===== src/rtl/mult_div_unit.sv =====
// Iterative 32-bit MULT/MULTU/DIV/DIVU unit with architectural HI/LO registers.
// One shift-add or restoring-divide step per cycle; XLEN cycles per operation.
module mult_div_unit #(
  parameter int unsigned XLEN  = 32,
  parameter int unsigned CNT_W = 6
) (
  input  logic            clk,
  input  logic            reset,
  input  logic            start,
  input  logic [1:0]      op,
  input  logic [XLEN-1:0] rs_data,
  input  logic [XLEN-1:0] rt_data,
  input  logic            hi_we,
  input  logic            lo_we,
  input  logic [XLEN-1:0] wdata,
  output logic [XLEN-1:0] hi,
  output logic [XLEN-1:0] lo,
  output logic            busy,
  output logic            done
);

  typedef enum logic [1:0] {StIdle, StCalc, StDone} state_e;

  state_e              state_q;
  logic [CNT_W-1:0]    cnt_q;
  logic                is_div_q;
  logic                quo_sign_q;
  logic                rem_sign_q;
  logic                div0_q;
  logic [XLEN-1:0]     opnd_q;
  logic [2*XLEN-1:0]   acc_q;
  logic [XLEN-1:0]     hi_q;
  logic [XLEN-1:0]     lo_q;
  logic                busy_q;
  logic                done_q;

  logic                signed_op;
  logic [XLEN-1:0]     rs_mag;
  logic [XLEN-1:0]     rt_mag;
  logic [XLEN:0]       mul_sum;
  logic [XLEN:0]       rem_sh;
  logic [XLEN:0]       rem_diff;
  logic [2*XLEN-1:0]   acc_step;
  logic [2*XLEN-1:0]   prod;
  logic [XLEN-1:0]     res_hi;
  logic [XLEN-1:0]     res_lo;
  logic                last_iter;

  always_comb begin
    signed_op = ~op[0];
    rs_mag    = (signed_op && rs_data[XLEN-1]) ? -rs_data : rs_data;
    rt_mag    = (signed_op && rt_data[XLEN-1]) ? -rt_data : rt_data;
  end

  // acc_q holds {partial product, multiplier} or {remainder, dividend/quotient}.
  always_comb begin
    mul_sum  = {1'b0, acc_q[2*XLEN-1:XLEN]} + (acc_q[0] ? {1'b0, opnd_q} : '0);
    rem_sh   = acc_q[2*XLEN-1:XLEN-1];
    rem_diff = rem_sh - {1'b0, opnd_q};
    if (!is_div_q) begin
      acc_step = {mul_sum, acc_q[XLEN-1:1]};
    end else if (!rem_diff[XLEN]) begin
      acc_step = {rem_diff[XLEN-1:0], acc_q[XLEN-2:0], 1'b1};
    end else begin
      acc_step = {rem_sh[XLEN-1:0], acc_q[XLEN-2:0], 1'b0};
    end
  end

  always_comb begin
    prod = quo_sign_q ? -acc_step : acc_step;
    if (is_div_q) begin
      // Divide by zero: quotient all ones; remainder path already yields the dividend.
      if (div0_q) begin
        res_lo = '1;
      end else begin
        res_lo = quo_sign_q ? -acc_step[XLEN-1:0] : acc_step[XLEN-1:0];
      end
      res_hi = rem_sign_q ? -acc_step[2*XLEN-1:XLEN] : acc_step[2*XLEN-1:XLEN];
    end else begin
      res_lo = prod[XLEN-1:0];
      res_hi = prod[2*XLEN-1:XLEN];
    end
  end

  assign last_iter = (cnt_q == CNT_W'(XLEN - 1));

  always_ff @(posedge clk) begin
    if (reset) begin
      state_q    <= StIdle;
      cnt_q      <= '0;
      is_div_q   <= 1'b0;
      quo_sign_q <= 1'b0;
      rem_sign_q <= 1'b0;
      div0_q     <= 1'b0;
      opnd_q     <= '0;
      acc_q      <= '0;
      hi_q       <= '0;
      lo_q       <= '0;
      busy_q     <= 1'b0;
      done_q     <= 1'b0;
    end else begin
      unique case (state_q)
        StIdle, StDone: begin
          done_q <= 1'b0;
          if (hi_we) hi_q <= wdata;
          if (lo_we) lo_q <= wdata;
          if (start) begin
            is_div_q   <= op[1];
            quo_sign_q <= signed_op & (rs_data[XLEN-1] ^ rt_data[XLEN-1]);
            rem_sign_q <= signed_op & rs_data[XLEN-1];
            div0_q     <= (rt_data == '0);
            opnd_q     <= op[1] ? rt_mag : rs_mag;
            acc_q      <= {{XLEN{1'b0}}, (op[1] ? rs_mag : rt_mag)};
            cnt_q      <= '0;
            busy_q     <= 1'b1;
            state_q    <= StCalc;
          end else begin
            state_q <= StIdle;
          end
        end
        StCalc: begin
          acc_q <= acc_step;
          cnt_q <= cnt_q + CNT_W'(1);
          if (last_iter) begin
            hi_q    <= res_hi;
            lo_q    <= res_lo;
            busy_q  <= 1'b0;
            done_q  <= 1'b1;
            state_q <= StDone;
          end
        end
        default: state_q <= StIdle;
      endcase
    end
  end

  assign hi   = hi_q;
  assign lo   = lo_q;
  assign busy = busy_q;
  assign done = done_q;

endmodule


===== config.mk =====
export PLATFORM = asap7
export DESIGN_NAME = mult_div_unit
export DESIGN_NICKNAME = d
export VERILOG_FILES = /design/src/rtl/mult_div_unit.sv
export SDC_FILE = /design/constraint.sdc
export NUM_CORES = 1
export LEC_CHECK = 0
export BUFFER_PORTS_ARGS = -buffer_cell BUFx2_ASAP7_75t_R
export CAP_MARGIN = 10
export CELL_PAD_IN_SITES_DETAIL_PLACEMENT = 1
export CELL_PAD_IN_SITES_GLOBAL_PLACEMENT = 1
export CORE_UTILIZATION = 44
export CORNER = TC
export CTS_BUF_LIST = BUFx2_ASAP7_75t_R
export CTS_CLUSTER_DIAMETER = 40
export DETAILED_ROUTE_END_ITERATION = 10
export PLACE_DENSITY_LB_ADDON = 0.15
export SYNTH_ARGS = -nofsm -noshare
export SYNTH_HDL_FRONTEND = slang
export SYNTH_SLANG_ARGS = --single-unit

===== constraint.sdc =====
# times in ps, capacitances in fF
create_clock -name clk -period 750 [get_ports clk]
set_clock_uncertainty 20 [all_clocks]
set_input_delay 37.5 -clock clk [delete_from_list [all_inputs] [get_ports clk]]
set_output_delay 37.5 -clock clk [all_outputs]
set_load 1 [all_outputs]

Yosys cells after proc, flatten, opt, wreduce, memory -nomap -nowiden
Cells that the tools add are included.

storage, ports and cells
  register bits after elaboration = 174
  input bits = 103
  output and inout bits = 66
  word-level logic and storage cells = 74

operators by class
  add/sub/neg operators = 8
  equal/unequal tests = 7
  mux-type cells = 31
  bitwise gates (word level) = 4
  reductions and logical operators = 12

operators with widths
  operator                                                                number
  32-bit 2-to-1 mux                                                       14
  64-bit 2-to-1 mux                                                       4
  32-bit negation                                                         4
  32-bit one-hot mux with 2 select lines                                  2
  64-bit one-hot mux with 2 select lines                                  1
  64-bit negation                                                         1
  32-bit by 32-bit adder with 33-bit output                               1
  33-bit by 32-bit subtractor with 33-bit output                          1
  32-bit zero test                                                        1
  6-bit one-hot mux with 2 select lines                                   1
  3-bit AND reduction                                                     3
  2-bit inequality test (second input constant)                           4
  6-bit by 1-bit adder with 6-bit output (second input constant)          1
  6-bit by 5-bit equality test with 1-bit output (second input constant)  1
  6-bit 2-to-1 mux                                                        1
  2-bit AND reduction                                                     3
  1-bit 2-to-1 mux                                                        4
  1-bit one-hot mux with 2 select lines                                   2
  2-bit one-hot mux with 2 select lines                                   1
  1-bit bitwise AND                                                       2
  2-bit by 1-bit equality test with 1-bit output (second input constant)  1
  2-bit equality test (second input constant)                             1
  1-bit logical AND                                                       2
  2-bit zero test                                                         1
  5 further kinds                                                         5

Depth between registers and ports, before layout
  depth in word-level cells = 9
  mapped depth = 24
  mapped depth without buffers = 17

Least setup slack after synthesis
OpenSTA, ideal clock, no wires.

  path type = reg-to-reg
  start point = register acc_q[0]
  end point = register hi_q[22] (netlist: hi[22])
  setup time = 20.1 ps
  arrival time = 786.7 ps
  required time = 709.9 ps
  path slack = -76.8 ps
  cell stages (with the launch flop) = 25
  path buffers = 7
  clock period less this slack = 826.8 ps
  cell sequence = DFFHQNx1 -> BUFx2 -> BUFx2 -> BUFx2 -> BUFx2 -> BUFx2 -> BUFx2 -> OR2x2 -> FAx1 -> INVx1 -> AO21x1 -> AO221x1 -> OA211x2 -> OA211x2 -> OA21x2 -> OA21x2 -> XNOR2x2 -> AO221x1 -> AND4x1 -> BUFx2 -> AND5x1 -> AO21x1 -> AO221x1 -> XOR2x2 -> OA211x2

between the ends
  word-level cells in the longest chain between the ends = 8
  elaborated cells between the ends (all ways) = 11
  classes of those cells = add/sub (3); mux (8)

ends and longest elaborated chain
  element                                                        line    text
  from (decl)                                                    31      logic [2*XLEN-1:0] acc_q;
  from (signal assigned)                                         113     acc_q <= {{XLEN{1'b0}}, (op[1] ? rs_mag : rt_mag)};
  from (signal assigned)                                         122     acc_q <= acc_step;
  32-bit 2-to-1 mux                                              57      mul_sum = {1'b0, acc_q[2*XLEN-1:XLEN]} + (acc_q[0] ? {1'b0, opnd_q} : '0);
  32-bit by 32-bit adder with 33-bit output                      57
  64-bit 2-to-1 mux (*)                                          60      if (!is_div_q) begin
  64-bit negation / 32-bit negation (equally long branches)      70, 78
  64-bit 2-to-1 mux / 32-bit 2-to-1 mux (equally long branches)  70, 78
  32-bit 2-to-1 mux (*)                                          71      if (is_div_q) begin
  32-bit 2-to-1 mux (*)                                          124     if (last_iter) begin
  32-bit one-hot mux with 2 select lines (*)                     102     unique case (state_q)
  to (signal assigned)                                           105     if (hi_we) hi_q <= wdata;
  to (signal assigned)                                           125     hi_q <= res_hi;
  to (decl)                                                      32      logic [XLEN-1:0] hi_q;

Every way passes the cells marked *; elsewhere a longest branch is shown, timed or not. The select of a mux whose other input is x is not followed.
A chain may end at the register's enable or synchronous reset.

Worst setup path after layout
  start point = register acc_q[32]
  end point = register hi_q[17] (netlist: hi[17])

between the ends
  word-level cells in the longest chain between the ends = 8
  elaborated cells between the ends (all ways) = 11
  classes of those cells = add/sub (4); mux (7)

ends and longest elaborated chain
  element                                                        line    text
  33-bit by 32-bit subtractor with 33-bit output                 59      rem_diff = rem_sh - {1'b0, opnd_q};
  64-bit 2-to-1 mux                                              62      end else if (!rem_diff[XLEN]) begin
  64-bit 2-to-1 mux (*)                                          60
  64-bit negation / 32-bit negation (equally long branches)      70, 78
  64-bit 2-to-1 mux / 32-bit 2-to-1 mux (equally long branches)  70, 78
  32-bit 2-to-1 mux (*)                                          71
  32-bit 2-to-1 mux (*)                                          124
  32-bit one-hot mux with 2 select lines (*)                     102

Marks and branches as above.

==> flow_metrics.py <==
metrics = {
    "die": {
        "rows": 94,
        "core_area_um2": 645.5,
        "io_pins": 169,
        "start_util_pct": 44.36,
        "die_h_um": 27.51,
        "die_area_um2": 756.9,
        "dieWidth_um": 27.51,
    },
    "placed_design": {
        "gp_congestion": 0.6229,
        "io_buffers": 168,
        "dpl_worst_slack_ps": 27.47,
        "dpl.cell_count": 2729,
        "dp_hpwl_mm": 7.256,
    },
    "synth": {
        "synth_top_cell_by_area": "DFFHQNx1",
        "synth_cell_type_count": 43,
        "synth_top_area_share_pct": 17.72,
        "yosysWarnings": 1,
        "netlist_instances": 2434,
        "ys_ff_latch": 174,
        "async_flop_share_pct": 0,
        "synthFlopType": "DFFHQNx1",
        "synth_area_um2": 286.4,
        "ys_seq_area_share_pct": 17.72,
        "synthTopCellsByArea": "DFFHQNx1 18%, XNOR2x2 12%, AO21x1 6.8%, AND2x2 6.4%, BUFx2 4.9%",
        "synth_nets": 2539,
        "avgSynthCellArea_um2": 0.1177,
    },
    "sta": {
        "worstMarginPinSlew_ps": 345.0,
        "max_freq_ghz": 1.349,
        "slew_viol_final": 27,
        "fin_ws_ps": 8.661,
        "period_minus_slack_ps": 741.3,
        "relSlewSlack_pct": -7.826,
        "hold_viol_final": 0,
        "holdWs_ps": 7.740,
        "finalSetupViolCount": 0,
        "timing.final.crit_share_pct": 98.85,
        "rsz0062_at_grt": "true",
    },
    "power_and_ir_drop": {
        "seqPwrFrac_pct": 28.8,
        "p_comb_share_pct": 53.8,
        "power.density_mw_per_mm2": 3361,
        "p_sw_mw": 0.4819,
        "leakage_nw": 310.5,
        "pwr-share-clk_pct": 17.4,
        "internal-power_mw": 0.6536,
        "p_sw_share_pct": 42.43,
        "peakVddDrop_uv": 1589,
    },
    "clock_network": {
        "clk_latency_ps": 111,
        "htreeDepth": 4,
        "cts_buffer_depth": 2,
        "cts_root_buf": "BUFx2",
        "numCtsBuffers": 17,
        "clkSinkCount": 174,
        "cts_tree": "done",
        "cts.clk_slew.worst_paths_ps": 75,
    },
    "setup_path": {
        "reg2reg_depth": 18,
        "worstPathBufferInverterCount": 3,
        "cp.required_ps": 828,
        "path_class": "reg -> reg",
        "crit_cells": 18,
        "cp_slowest_cell": "DFFHQNx1",
        "cp_max_fo": 20,
        "path_cells": "FAx1 -> MAJx2 -> MAJx2 -> AO22x1 -> AO22x1 -> BUFx3 -> NAND3x1 -> AND2x2 -> BUFx6f -> AND4x1 -> OR3x1 -> AND4x1 -> AND5x1 -> OR2x2 -> AO21x1 -> XNOR2x2 -> AOI221x1 -> BUFx2",
        "crit_family": "simple AND/OR/NAND/NOR gates",
        "startpoint_type": "flop",
        "end_kind": "flop",
        "slowest_delay_ps": 92,
        "worstPathArrival_ps": 820,
    },
    "finish": {
        "nNetsFinal": 3055,
        "layout-drive-gt1-share_pct": 53.70,
        "area_delta_synth_final_pct": 18.00,
        "antenna_cells": 0,
        "final_cells": 3199,
        "final_cell_mix": "619 x BUFx2, 221 x AO21x1, 213 x XNOR2x2",
        "final_common_cell": "BUFx2",
        "final_util_pct": 52.35,
    },
    "route": {
        "wire_per_inst_um": 3.191,
        "route.m4.wl_mm": 1.017,
        "via_per_inst": 8.471,
        "drt-m2-wl_mm": 3.830,
        "drt_iter0_markers": 649,
        "drc_errors": 0,
        "routed_wl_mm": 10.21,
        "vias": 27098,
        "ant_nets": 0,
        "first_pass_iters": 4,
        "dr_wl_m3_mm": 5.088,
    },
    "global_routing": {
        "track_usage_pct": 15.70,
        "grt_pass1_wl_mm": 14.78,
        "grt_max_degree": 87,
        "grt_pass1_vias": 24229,
        "grt_overflow": 0,
    },
    "run_status": {
        "violations": "slew limit",
        "status": "complete, but fails checks",
    },
    "min_path": {
        "min_path_type": "in -> reg",
        "hold_depth": 4,
    },
    "run": {
        "drv_cap": 0,
    },
}
## stage by stage
stage / area, um^2 / total power, mW / setup TNS (ps)
floorplan: 286.7 / 0.7793 / 0
finish: 337.9 / 1.136 / 0
global placement: 299.1 / 0.8764 / 0
CTS: 337.1 / 1.120 / 0
detailed placement: 299.7 / 0.8824 / 0
global route: 337.9 / 1.164 / -4.541
## registers in the layout, indices dropped and copies added (netlist names), 2 cells and up
name	flops
state_q	2
opnd_q	32
acc_q	64
hi	32
cnt_q	6
lo	32
## power by group through the flow
stage	clock (mW)	combinational, mW	sequential [mW]
after floorplan	0	0.452	0.328
after global placement	0	0.539	0.338
after detailed placement	0	0.544	0.338
after CTS	0.197	0.596	0.326
after global routing	0.207	0.629	0.328
final	0.198	0.611	0.327
## worst paths after layout
path | from | to | slack, ps
hold / removal | reset | lo[17] | 8
setup / recovery | acc_q[32] | hi[17] | 9
setup reg to reg | acc_q[32] | hi[17] | 9
hold reg to reg | hi[11] | hi[11] | 39
## layout make-up
type | count | area [um^2]
multi-input combinational | 1887 | 213.3
clock inverter | 15 | 4.782
tap | 236 | 6.882
timing repair buffer | 700 | 53.42
sequential | 174 | 50.78
clock buffer | 17 | 1.239
inverter | 170 | 7.480
fill | 4790 | 307.6
## synthesized netlist by cell type, types with 22 or more instances
library cell	count
AOI21x1	64
AO32x1	25
OAI22x1	50
AO22x1	25
AND4x1	42
OA211x2	92
MAJx2	30
DFFHQNx1	174
OR5x1	22
AOI211x1	38
AO221x1	41
BUFx2	191
NAND2x1	98
OAI21x1	32
AND3x1	99
OA21x2	109
XOR2x2	27
XNOR2x2	213
AO21x1	222
AND2x2	211
OR2x2	100
OR4x1	40
INVx1	170
OR3x1	104
NOR2x1	91
## timing repair
item | CTS | global route
setup buffers | 0 | 3
hold buffers | 430 | 5
setup endpoints to repair | 0 | 17
resized for setup | 0 | 6
hold endpoints to repair | 133 | 6
## metal layers
metal / share of wire (%) / global-route usage [%]
M2: 38 / 36.23
M3: 50 / 32.93
M4: 10 / 3.351
M5: 2.7 / 3.426
M6: 0 / 0
M7: 0 / 0
## worst reg2reg max path, stage delays in order, from the launching register on
cell and delay, ps:
DFFHQNx1 92, FAx1 43, MAJx2 38, MAJx2 33, AO22x1 35, AO22x1 36, BUFx3 29, NAND3x1 23
AND2x2 29, BUFx6f 29, AND4x1 37, OR3x1 41, AND4x1 66, AND5x1 56, OR2x2 25, AO21x1 20
XNOR2x2 40, AOI221x1 18, BUFx2 23
## logic make-up (layout without fill, tap and decap cells)
family	count (synthesis)	count (layout)	share of synthesized area (%)
and+or+nand+nor	836	836	26.70
AOI/OAI and AO/OA	779	779	32.79
buffers and inverters	373	902	7.836
xor gates and xnor gates	240	240	13.44
DFF	174	174	17.72
adders and majority gates	32	32	1.517
Note: power is estimated with default switching activity, not from simulation.
